File: config.mk
export PLATFORM = ihp-sg13g2
export DESIGN_NAME = alu_arbiter
export DESIGN_NICKNAME = d
export VERILOG_FILES = /design/src/rtl/alu_arbiter.sv
export SDC_FILE = /design/constraint.sdc
export NUM_CORES = 1
export LEC_CHECK = 0
export ABC_AREA = 1
export ABC_CLOCK_PERIOD_IN_PS = 1900
export CORE_MARGIN = 24
export CORE_UTILIZATION = 30
export CTS_CLUSTER_SIZE = 5
export DETAILED_ROUTE_END_ITERATION = 8
export DONT_BUFFER_PORTS = 1
export PLACE_DENSITY_LB_ADDON = 0.1
export SETUP_SLACK_MARGIN = 0.05
export SLEW_MARGIN = 20
export SYNTH_ARGS = -nofsm -noshare
export SYNTH_HDL_FRONTEND = slang
export SYNTH_SLANG_ARGS = --single-unit
export TNS_END_PERCENT = 5
File: constraint.sdc
create_clock -name clk -period 1.9 [get_ports clk]
set_input_delay 0.095 -clock clk [delete_from_list [all_inputs] [get_ports clk]]
set_output_delay 0.095 -clock clk [all_outputs]
set_load 0.02 [all_outputs]
File: src/rtl/alu_arbiter.sv
// Two-requester round-robin front end for one shared ALU: grant in IDLE,
// drive the ALU for one EXEC cycle, then present a registered response in RESP.
module alu_arbiter #(
  parameter int DATA_W = 64
) (
  input  logic              clk,
  input  logic              rst_n,
  input  logic              req0,
  input  logic              req1,
  input  logic [3:0]        op0,
  input  logic [3:0]        op1,
  input  logic [DATA_W-1:0] a0,
  input  logic [DATA_W-1:0] b0,
  input  logic [DATA_W-1:0] a1,
  input  logic [DATA_W-1:0] b1,
  output logic              gnt0,
  output logic              gnt1,
  output logic [DATA_W-1:0] alu_a,
  output logic [DATA_W-1:0] alu_b,
  output logic [3:0]        alu_op,
  input  logic [DATA_W-1:0] alu_f,
  input  logic              alu_z,
  output logic              rsp_valid,
  output logic              rsp_id,
  output logic [DATA_W-1:0] rsp_f,
  output logic              rsp_z,
  output logic              rsp_err
);

  typedef enum logic [1:0] {IDLE, EXEC, RESP} state_t;

  state_t              state_q;
  logic                last_gnt_q;   // 1: requester 1 was granted most recently
  logic [3:0]          op_q;
  logic [DATA_W-1:0]   a_q, b_q;
  logic                id_q;
  logic                rsp_valid_q, rsp_id_q, rsp_z_q, rsp_err_q;
  logic [DATA_W-1:0]   rsp_f_q;
  logic                idle, op_bad_d;

  // Grants are gated by rst_n so nothing is accepted while reset is held.
  assign idle = (state_q == IDLE);
  assign gnt0 = rst_n && idle && req0 && (!req1 || last_gnt_q);
  assign gnt1 = rst_n && idle && req1 && (!req0 || !last_gnt_q);

  always_comb begin
    op_bad_d = 1'b1;
    case (op_q)
      4'b0000, 4'b0001, 4'b0010, 4'b0110, 4'b0111, 4'b1100: op_bad_d = 1'b0;
      default: op_bad_d = 1'b1;
    endcase
  end

  always_ff @(posedge clk or negedge rst_n) begin
    if (!rst_n) begin
      state_q     <= IDLE;
      last_gnt_q  <= 1'b1;
      op_q        <= '0;
      a_q         <= '0;
      b_q         <= '0;
      id_q        <= 1'b0;
      rsp_valid_q <= 1'b0;
      rsp_id_q    <= 1'b0;
      rsp_f_q     <= '0;
      rsp_z_q     <= 1'b0;
      rsp_err_q   <= 1'b0;
    end else begin
      case (state_q)
        IDLE: begin
          if (gnt0 || gnt1) begin
            op_q       <= gnt1 ? op1 : op0;
            a_q        <= gnt1 ? a1  : a0;
            b_q        <= gnt1 ? b1  : b0;
            id_q       <= gnt1;
            last_gnt_q <= gnt1;
            state_q    <= EXEC;
          end
        end
        EXEC: begin
          // Bad ops never leak ALU outputs into the response.
          rsp_f_q     <= op_bad_d ? '0 : alu_f;
          rsp_z_q     <= op_bad_d ? 1'b0 : alu_z;
          rsp_err_q   <= op_bad_d;
          rsp_id_q    <= id_q;
          rsp_valid_q <= 1'b1;
          state_q     <= RESP;
        end
        RESP: begin
          rsp_valid_q <= 1'b0;
          state_q     <= IDLE;
        end
        default: begin
          rsp_valid_q <= 1'b0;
          state_q     <= IDLE;
        end
      endcase
    end
  end

  // Operand registers only load on a grant, so the ALU inputs hold outside EXEC.
  assign alu_a     = a_q;
  assign alu_b     = b_q;
  assign alu_op    = op_q;
  assign rsp_valid = rsp_valid_q;
  assign rsp_id    = rsp_id_q;
  assign rsp_f     = rsp_f_q;
  assign rsp_z     = rsp_z_q;
  assign rsp_err   = rsp_err_q;

endmodule

---- Word level (Yosys, flattened, before mapping) ----
Index checks and enable logic that the tools add are counted.
storage, ports and cells
  flip-flop bits (word level) ............. 204
  bits of input ports ..................... 333
  logic and storage cells ................. 42
operators by class
  equality and inequality tests ........... 7
  multiplexer cells ....................... 9
  reductions and logical operators ........ 15
operators with widths
  kind                  number
  $mux W64              3
  $eq A4 B3 Y1 const B  2
  $reduce_or A6 Y1      1
  $logic_and A1 B1 Y1   5
  $eq A4 B1 Y1 const B  1
  $eq A4 B2 Y1 const B  1
  $eq A4 B4 Y1 const B  1
  $logic_not A4 Y1      1
  $mux W4               1
  $pmux W2 S2           1
  $logic_not A1 Y1      3
  $logic_or A1 B1 Y1    3
  $eq A2 B1 Y1 const B  1
  $logic_not A2 Y1      1
  $mux W1               2
  $mux W2               1
  $ne A2 B1 Y1 const B  1
  $pmux W1 S2           1
  $reduce_and A2 Y1     1

---- Logic depth before layout (Yosys ltp) ----
Gate-level depths: netlist (run 1).
  word-level depth ........................ 7
  mapped depth ............................ 11

---- Worst setup path before layout (run 1) ----
OpenSTA, ideal clock, no wires.
  path kind ............................... register -> register
  from .................................... register state_q[1]
  to ...................................... register b_q[21] (netlist: alu_b[21])
  data arrival time ....................... 0.843 ns
  required time ........................... 1.780 ns
  setup slack ............................. 0.937 ns
  stages on the path, launching flop included .. 11
  path buffers ............................ 4
  clock period less this slack ............ 0.963 ns
  cells stage by stage .................... dfrbpq_1 nor3_2 buf_8 inv_1 a21oi_2 buf_8 inv_4 buf_16 buf_8 nand2_1 nand2_1
between the ends
  word-level cells in the longest chain between the ends .. 6
  elaborated cells between the ends (all ways) .. 9
  classes of those cells .................. 1 x mux; 8 x reduce/logical
RTL lines
  what                                                         line    source
  from (decl)                                                  32      state_t state_q;
  from (signal assigned)                                       56      state_q <= IDLE;
  from (signal assigned)                                       76      state_q <= EXEC;
  from (signal assigned)                                       86      state_q <= RESP;
  $logic_not A2 Y1 (*)                                         42, 68
  $logic_and A1 B1 Y1                                          43, 44
  $logic_and A1 B1 Y1, on equally long branches (2 in series)  43, 44
  $logic_or A1 B1 Y1                                           70      if (gnt0 || gnt1) begin
  $reduce_and A2 Y1 (no source line)                           n/a
  to (signal assigned)                                         73      b_q <= gnt1 ? b1 : b0;
  to (decl)                                                    35      logic [DATA_W-1:0] a_q, b_q;
Mark *: on every way between the ends. The rest lies on a longest branch, timed or not.
A chain may end at the register's enable or synchronous reset.

---- Final worst setup path (run 1) ----
  from .................................... register last_gnt_q
  to ...................................... register a_q[12] (netlist: alu_a[12])
between the ends
  word-level cells in the longest chain between the ends .. 5
  elaborated cells between the ends (all ways) .. 8
  classes of those cells .................. 1 x mux; 7 x reduce/logical
RTL lines
  what                                line  source
  from (decl)                         33    logic last_gnt_q;
  from (signal assigned)              75    last_gnt_q <= gnt1;
  $logic_not A1 Y1                    44    assign gnt1 = rst_n && idle && req1 && (!req0 || !last_gnt_q);
  $logic_or A1 B1 Y1                  44
  $logic_and A1 B1 Y1                 44
  $logic_or A1 B1 Y1                  70
  $reduce_and A2 Y1 (no source line)  n/a
  to (signal assigned)                72    a_q <= gnt1 ? a1 : a0;
  to (decl)                           35
Several ways; a longest one is shown, not always the timed one.

==> flow_summary_export.csv, run 1 <==
group,metric,value,unit
global_route,antenna_found_initial,0,
synthesis,synthTopCellsByArea,"dfrbpq_1 (52%), nand2_1 (15%), nand3_1 (12%), nand2b_1 (6.2%), inv_1 (4.1%)",
global_route,grt_pass1_wl,88.3,mm
global_route,top_usage_layer,"Metal2",
cells_and_area,area_growth_syn_to_layout,37.8,%
cts,clock-sinks,204,
synthesis,syn_nets,1660,
sta,hold_viol,51,
synthesis,synth_xor_area_frac,0,
synthesis,synth_top_area_cell,"dfrbpq_1",
sta,grt_setup_unrepaired,"no",
drt,vias_per_cell,5.78,
critical_path,critPathMaxFanout,8,
global_route,grt_pass1_vias,10891,
cts,clk_pin_slew,0.02,ns
floorplanning,n_tap_cell,0,
drt,dr.pass1.iters,7,
floorplanning,start_util,0.306,
sta,drv_fanout,0,
synthesis,syn_area,19400,um2
sta,setup_tns,0,ns
drt,drt_wl_total,63.1,mm
sta,fin_skew,0.0132,ns
cts,clock_latency,0.32,ns
worst_hold_path,hold_path_class,"in2async",
drt,final_antenna_net_count,0,
floorplanning,die_w,302,um
drt,wl_per_cell,36.0,um
global_route,use_metal4,0.000755,
global_route,grt_use_metal3,0.147,
placement,numPlacedInstances,1390,
power,power_density,759,nW/um2
sta,hold-worst-slack,-0.0726,ns
drt,drtIter0Drc,584,
floorplanning,row_count,66,
floorplanning,coreArea,63300,um2
power,ir_drop,18500,uV
run_status,run_status,"complete, but fails checks",
critical_path,crit_path_end_kind,"register",
synthesis,yosys.cell_count.top_type,"nand2_1",
power,p_leak,2510,nW
critical_path,cp.required,2.10,ns
sta,max_freq,586,MHz
drt,via_count,10119,
synthesis,synthFlopType,"dfrbpq_1",
synthesis,synth-seq-cells,204,
synthesis,synth_compound_area_frac,0.0344,
cts,ctsHtreeMaxLevel,3,
drt,drc,0,
sta,setup_viol,0,
run_status,violations,"hold timing",
cts,cts_made_buffers,50,
sta,period_needed,1.71,ns
global_route,gr-total-overflow,0,
placement,place_congestion,0.610,
placement,hpwl,48.9,mm
synthesis,syn_avg_cell_area,14.6,um2
synthesis,yosysSeqAreaShare,0.516,
cells_and_area,fin_cells,1752,
floorplanning,die_height,302,um
synthesis,yosys_warnings,1,
synthesis,synth_comb_area_leader,"simple AND/OR/NAND/NOR gates",
cells_and_area,fillers,3848,
synthesis,synthMuxAreaShare,0,
cells_and_area,nNetsFinal,2079,
synthesis,synth_simple_gate_area_frac,0.340,
cells_and_area,drive_gt1_frac,0.0588,
critical_path,worstSetupPathType,"reg2reg",
sta,min_period_over_period,0.899,
sta,drv_slew,0,
critical_path,cp_data_arrival_time,1.91,ns
cells_and_area,fin_util,0.421,
synthesis,synth_cell_types,18,
synthesis,yosysTopAreaCellShare,0.516,
cells_and_area,n_antenna_cell,0,
floorplanning,ios,535,
placement,port_buffers,0,
sta,worst_slew_pin_slew,0.308,ns
floorplanning,dieArea,91200,um2
cts,cts-root-buf,"buf_8",
synthesis,syn_inst,1327,
global_route,grtUsagemetal2,0.208,
critical_path,start_kind,"register",
global_route,track_usage,0.0874,
global_route,grt_max_degree,200,
job,max_cap_violations,0,
placement,pre_cts_slack,0.0974,ns
synthesis,synthTopCellsByCount,"nand2_1 (401), nand3_1 (265), dfrbpq_1 (204)",
cts,cts_tree,"done",
sta,relSlewSlack,0.877,
sta,fin_ws,0.192,ns
cts,clockBufferDepth,3,
==> repair_timing <==
item	in CTS	in global routing
setup buffers	0	5
endpoints found under the hold margin	205	9
gates resized for setup	0	23
hold buffers	290	9
endpoints found under the setup margin	0	84
==> path summary, 6_finish.rpt <==
path	startpoint	endpoint	slack, ns	cells past startpoint
max in group asynchronous	rst_n	alu_a[10]$_DFFE_PN0P_	1.38	1
setup / recovery	last_gnt_q$_DFFE_PN1P_	alu_a[12]$_DFFE_PN0P_	0.19	11
setup reg to reg	last_gnt_q$_DFFE_PN1P_	alu_a[12]$_DFFE_PN0P_	0.19	11
hold / removal	rst_n	alu_a[3]$_DFFE_PN0P_	-0.07	0
hold reg to reg	state_q[1]$_DFFE_PN0P_	rsp_valid$_DFFE_PN0N_	0.28	1
min in group clk	a1[52]	alu_a[52]$_DFFE_PN0P_	0.01	4
==> critical path: stages (launching register included) <==
cell and delay [ns]:
dfrbpq_1 0.18, inv_1 0.06, a21oi_2 0.10, buf_8 0.10, buf_2 0.09, buf_1 0.12
buf_1 0.19, buf_1 0.18, nand3_1 0.09, nand3_1 0.07, dlygate4sd3_1 0.38, nand2_1 0.04
==> state kept, by name, indices dropped and copies added (netlist names) <==
signal	count
alu_a	64
alu_b	64
rsp_f	64
alu_op	4
state_q	2
id_q	1
last_gnt_q	1
rsp_err	1
rsp_id	1
rsp_valid	1
rsp_z	1
==> stage by stage <==
step	cell area, um2	power, mW
5_1_grt	26700	21.2
3_5_place_dp	19300	14.1
6_report	26700	20.2
3_3_place_gp	19300	14.1
2_1_floorplan	19400	12.8
4_1_cts	26400	20.4
==> layout by cell type, fill, tap and decap left out, drive strengths merged, types with 3 or more instances in the layout <==
cell type / count
nor3: 3
nand3: 265
nand2: 401
inv: 149
nor2: 6
nand2b: 132
o21ai: 66
dfrbpq: 204
dlygate4sd3: 299
buf: 221
a21oi: 5
==> power by group <==
part / internal (mW) / switching [mW]
clock network: 3.99 / 1.66
logic: 1.54 / 1.71
registers: 8.76 / 2.59
total: 14.3 / 5.96
==> layout make-up <==
class                      count  area (um2)  share of cell area
sequential                   204        9990               0.375
multi-input combinational    879        7260               0.272
timing repair buffer         463        6210               0.233
clock buffer                  57        2390              0.0896
inverter                     148         824              0.0309
clock inverter                 1        5.44            0.000204
==> metal layers <==
metal | vias up | part of all wire | wire (um)
Metal4 | 0 | 0.021 | 1340
Metal2 | 4776 | 0.51 | 32300
Metal1 | 5169 | - | -
Metal3 | 174 | 0.47 | 29500
Metal5 | - | 0 | 0
==> cells by family after synthesis <==
logic type,count (synthesis)
simple gates,807
flops,204
buf+inv,244
compound gates,72
(Power assumes the default switching activity.)
==> inputs of run 2 (changes only) <==
- ABC_CLOCK_PERIOD_IN_PS: 1900 -> 1800
- PLACE_DENSITY_LB_ADDON: 0.1 -> unset
- clock period: 1.9 -> 1.8 ns (I/O delays scaled with it)
==> flow_summary_export.csv, run 2 (synthesis gave the netlist of run 1 again) <==
group,metric,value,unit
run_status,run_status,"complete, but fails checks",
run_status,violations,"hold timing",
cts,clock-sinks,204,
cts,ctsHtreeMaxLevel,3,
cells_and_area,n_antenna_cell,0,
drt,drc,0,
sta,drv_slew,0,
global_route,antenna_found_initial,0,
cts,cts-root-buf,"buf_8",
floorplanning,dieArea,91200,um2
sta,period_needed,1.68,ns
critical_path,cp.required,2.00,ns
sta,hold_viol,37,
drt,via_count,11154,
sta,setup_viol,0,
floorplanning,start_util,0.306,
sta,relSlewSlack,0.883,
floorplanning,die_height,302,um
sta,min_period_over_period,0.934,
global_route,grt_pass1_wl,89.7,mm
power,fin_total_pwr,21.5,mW
sta,drv_fanout,0,
worst_hold_path,hold_path_class,"in2async",
sta,setup_tns,0,ns
sta,hold-worst-slack,-0.0841,ns
placement,port_buffers,0,
placement,hpwl,46.2,mm
critical_path,start_kind,"register",
sta,worst_slew_pin_slew,0.293,ns
cells_and_area,layout.cells.most_common_list,"nand2_1 (400), dlygate4sd3_1 (311), nand3_1 (265)",
critical_path,crit_path_end_kind,"register",
floorplanning,ios,535,
drt,drtIter0Drc,1031,
critical_path,cp_data_arrival_time,1.88,ns
critical_path,worstSetupPathType,"reg2reg",
power,ir_drop,10600,uV
power,p_leak,2540,nW
job,max_cap_violations,0,
power,power_density,797,nW/um2
global_route,grt_max_degree,200,
cts,clock_latency,0.32,ns
drt,vias_per_cell,6.30,
cts,clockBufferDepth,3,
critical_path,critPathMaxFanout,8,
cts,clk_pin_slew,0.02,ns
drt,dr.pass1.iters,5,
drt,final_antenna_net_count,0,
cts,cts_tree,"done",
cts,cts_made_buffers,50,
global_route,grt_pass1_vias,10582,
cells_and_area,drive_gt1_frac,0.0559,
sta,grt_setup_unrepaired,"yes",
sta,fin_skew,0.00806,ns
sta,max_freq,595,MHz
floorplanning,row_count,66,
floorplanning,coreArea,63300,um2
cells_and_area,final_common_cell,"nand2_1",
floorplanning,die_w,302,um
global_route,track_usage,0.0882,
global_route,gr-total-overflow,0,
placement,place_congestion,0.632,
drt,drt_wl_total,65.2,mm
drt,wl_per_cell,36.8,um
cells_and_area,area_growth_syn_to_layout,39.5,%
floorplanning,n_tap_cell,0,
cells_and_area,nNetsFinal,2097,
## run 2: cell count changes in the layout (fill, tap and decap cells not counted)
cell / before / now
buf_1: 124 / 133
buf_2: 32 / 22
buf_8: 11 / 18
dlygate4sd3_1: 299 / 311
inv_1: 147 / 148
inv_8: 1 / 0
## run 2: path summary, 6_finish.rpt
check | start | endpoint | slack (ns) | cells after the start
worst max-delay path | last_gnt_q$_DFFE_PN1P_ | alu_a[53]$_DFFE_PN0P_ | 0.12 | 10
worst min-delay path | rst_n | rsp_f[12]$_DFFE_PN0P_ | -0.08 | 0
worst max register to register | last_gnt_q$_DFFE_PN1P_ | alu_a[53]$_DFFE_PN0P_ | 0.12 | 10
worst min register to register | state_q[1]$_DFFE_PN0P_ | rsp_valid$_DFFE_PN0N_ | 0.31 | 1
max in group asynchronous | rst_n | alu_b[6]$_DFFE_PN0P_ | 1.34 | 1
min in group clk | a0[50] | alu_a[50]$_DFFE_PN0P_ | 0 | 3
## run 2: where the power goes
part	switching, mW	internal (mW)	total [mW]
Combinational	1.95	1.68	3.63
Clock	1.72	4.21	5.93
Sequential	2.72	9.25	12.0
## run 2: routing by layer
layer   vias up  GRT usage  routed length (um)
Metal1     5213          -                   -
Metal2     5343      0.215               31900
Metal3      584      0.141               29500
Metal4       14    0.00425                3840
Metal5        -          0                  37
## run 2: area by class of cell
cell class | count | area (um2)
multi-input combinational | 879 | 7260
timing repair buffer | 481 | 6540
clock buffer | 57 | 2390
fill | 3602 | 36300
inverter | 148 | 811
clock inverter | 1 | 5.44
sequential | 204 | 9990
## run 2: repair_timing
item	in CTS	in global routing
hold endpoints to repair	205	19
setup buffers	0	1
hold buffers	292	19
endpoints found under the setup margin	0	60
resized for setup	0	9
## run 2: critical path: stages (launching register included)
cell and delay [ns]:
dfrbpq_1 0.18, inv_1 0.06, a21oi_2 0.10, buf_8 0.13, buf_2 0.13, buf_1 0.12, buf_1 0.18, nand3_1 0.14
nand3_1 0.08, dlygate4sd3_1 0.38, nand2_1 0.05
## run 2: per-stage QoR
step,instances,setup slack (ns),cell area (um2),utilization
CTS,1750,0.0764,26700,0.421
detailed placement,1400,0.253,19500,0.308
global placement,1399,0.205,19500,0.308
floorplan,1327,0.837,19400,-
global route,1770,0.00822,27000,0.426
finish,1770,0.119,27000,0.426
==> inputs of run 3 (changes only) <==
- CORE_ASPECT_RATIO: unset -> 1.1
==> flow_summary_export.csv, run 3 (synthesis gave the netlist of run 1 again) <==
group,metric,value,unit
sta,setup_tns,0,ns
cts,clk_pin_slew,0.02,ns
critical_path,cp.buffers_inverters,6,
drt,wl_per_cell,37.5,um
cts,cts-root-buf,"buf_8",
drt,metal3_length,30.4,mm
floorplanning,start_util,0.307,
sta,worst_slew_pin_slew,0.353,ns
run_status,run_status,"complete, but fails checks",
floorplanning,die_w,290,um
global_route,grt_pass1_wl,91.8,mm
cts,ctsHtreeMaxLevel,3,
cts,cts_tree,"done",
floorplanning,dieArea,91300,um2
run_status,violations,"hold timing, fanout limit",
global_route,gr-total-overflow,0,
power,ir_drop,6280,uV
sta,drv_slew,0,
sta,max_freq,592,MHz
drt,vias_per_cell,6.29,
global_route,grt_use_metal3,0.148,
floorplanning,ios,535,
sta,period_needed,1.69,ns
worst_hold_path,hold_path_class,"in2async",
placement,port_buffers,0,
cells_and_area,nNetsFinal,2069,
critical_path,cp_top_family,"buffers and inverters",
sta,relSlewSlack,0.859,
critical_path,cp.required,1.99,ns
critical_path,cpMostUsedCell,"buf_4",
cts,clock_latency,0.32,ns
cells_and_area,area_growth_syn_to_layout,37.4,%
cells_and_area,final_common_cell,"nand2_1",
critical_path,crit_path_end_kind,"register",
cells_and_area,n_antenna_cell,0,
power,p_leak,2540,nW
global_route,track_usage,0.0905,
global_route,use_metal4,0.00623,
drt,dr.pass1.iters,4,
cells_and_area,drive_gt1_frac,0.0608,
drt,drtIter0Drc,937,
sta,grt_setup_unrepaired,"yes",
cells_and_area,fillers,3613,
cts,clock-sinks,204,
placement,hpwl,47.0,mm
critical_path,crit_path_top_delay_cell,"dlygate4sd3_1",
global_route,top_usage_layer,"Metal2",
floorplanning,row_count,69,
critical_path,cp_data_arrival_time,1.88,ns
global_route,grt_pass1_vias,10886,
floorplanning,coreArea,63100,um2
drt,drc,0,
sta,hold_viol,107,
global_route,antenna_found_initial,0,
critical_path,worstPathCellList,"nor3_2, inv_1, a21oi_2, buf_8, buf_4, buf_4, buf_1, nand3_1, dlygate4sd3_1, nand2_1",
power,fin_total_pwr,21.5,mW
sta,hold-worst-slack,-0.0716,ns
global_route,grtUsagemetal2,0.215,
sta,min_period_over_period,0.939,
drt,drt_wl_total,65.4,mm
placement,place_congestion,0.638,
drt,wl_metal2,31.0,mm
critical_path,critPathMaxFanout,8,
cells_and_area,layout.cells.most_common_list,"nand2_1 (401), dlygate4sd3_1 (285), nand3_1 (265)",
drt,wl_metal4,3.99,mm
drt,via_count,10963,
critical_path,start_kind,"register",
floorplanning,n_tap_cell,0,
cts,clockBufferDepth,3,
job,max_cap_violations,0,
floorplanning,die_height,314,um
sta,setup_viol,0,
cts,cts_made_buffers,50,
critical_path,rrSetupSlack,0.11,ns
critical_path,crit_path_max_incr_delay,0.41,ns
power,power_density,807,nW/um2
critical_path,worstSetupPathType,"reg2reg",
sta,fin_skew,0.00976,ns
global_route,grt_max_degree,202,
drt,final_antenna_net_count,0,
sta,drv_fanout,1,
-- run 3: layout make-up --
class / instances / area (um2) / share of cell area
flip-flops and latches: 204 / 9990 / 0.376
inverters: 148 / 811 / 0.0305
clock inverters: 1 / 5.44 / 0.000205
clock buffers: 57 / 2390 / 0.0898
repair buffers: 453 / 6150 / 0.231
multi-input cells: 879 / 7260 / 0.273
-- run 3: per-stage QoR --
stage | instances | util | hold WS [ns] | setup WS (ns) | cell area (um2)
3_3_place_gp | 1397 | 0.309 | 0.197 | 0.318 | 19500
3_5_place_dp | 1398 | 0.309 | 0.203 | 0.187 | 19500
6_report | 1742 | 0.422 | -0.0716 | 0.110 | 26600
5_1_grt | 1742 | 0.422 | 0.00378 | 0.0140 | 26600
4_1_cts | 1739 | 0.420 | 0.0000946 | 0.0752 | 26500
2_1_floorplan | 1327 | - | 0.187 | 0.837 | 19400
-- run 3: path summary, 6_finish.rpt --
| kind | cells after the start | to | startpoint |
|---|---|---|---|
| worst min-delay path | 0 | alu_b[26]$_DFFE_PN0P_ | rst_n |
| worst max register to register | 10 | alu_a[8]$_DFFE_PN0P_ | state_q[1]$_DFFE_PN0P_ |
| min in group clk | 3 | alu_b[6]$_DFFE_PN0P_ | b0[6] |
| worst max-delay path | 10 | alu_a[8]$_DFFE_PN0P_ | state_q[1]$_DFFE_PN0P_ |
| worst min register to register | 2 | rsp_id$_DFFE_PN0P_ | id_q$_DFFE_PN0P_ |
| max in group asynchronous | 1 | alu_a[39]$_DFFE_PN0P_ | rst_n |
-- run 3: power breakdown --
part	switching (mW)	total [mW]	internal, mW
Sequential	2.77	12.0	9.25
Clock	1.69	5.90	4.21
Combinational	1.94	3.55	1.61
Total	6.39	21.5	15.1
-- run 3: what timing repair did --
| item | CTS | global route |
|---|---|---|
| setup buffers | 0 | 1 |
| resized for setup | 0 | 6 |
| hold buffers | 283 | 2 |
| endpoints found under the setup margin | 0 | 58 |
| endpoints found under the hold margin | 199 | 3 |
-- run 3: layer usage --
metal | part of all wire | up-vias
Metal5 | 0.00072 | -
Metal4 | 0.061 | 17
Metal3 | 0.46 | 588
Metal2 | 0.47 | 5203
Metal1 | - | 5155
-- run 3: worst reg2reg max path, delay by kind of cell (launching register included) --
| kind | cells | stage delay [ns] |
|---|---|---|
| flops | 1 | 0.21 |
| buf+inv | 6 | 0.96 |
| compound gates | 1 | 0.10 |
| simple gates | 3 | 0.31 |
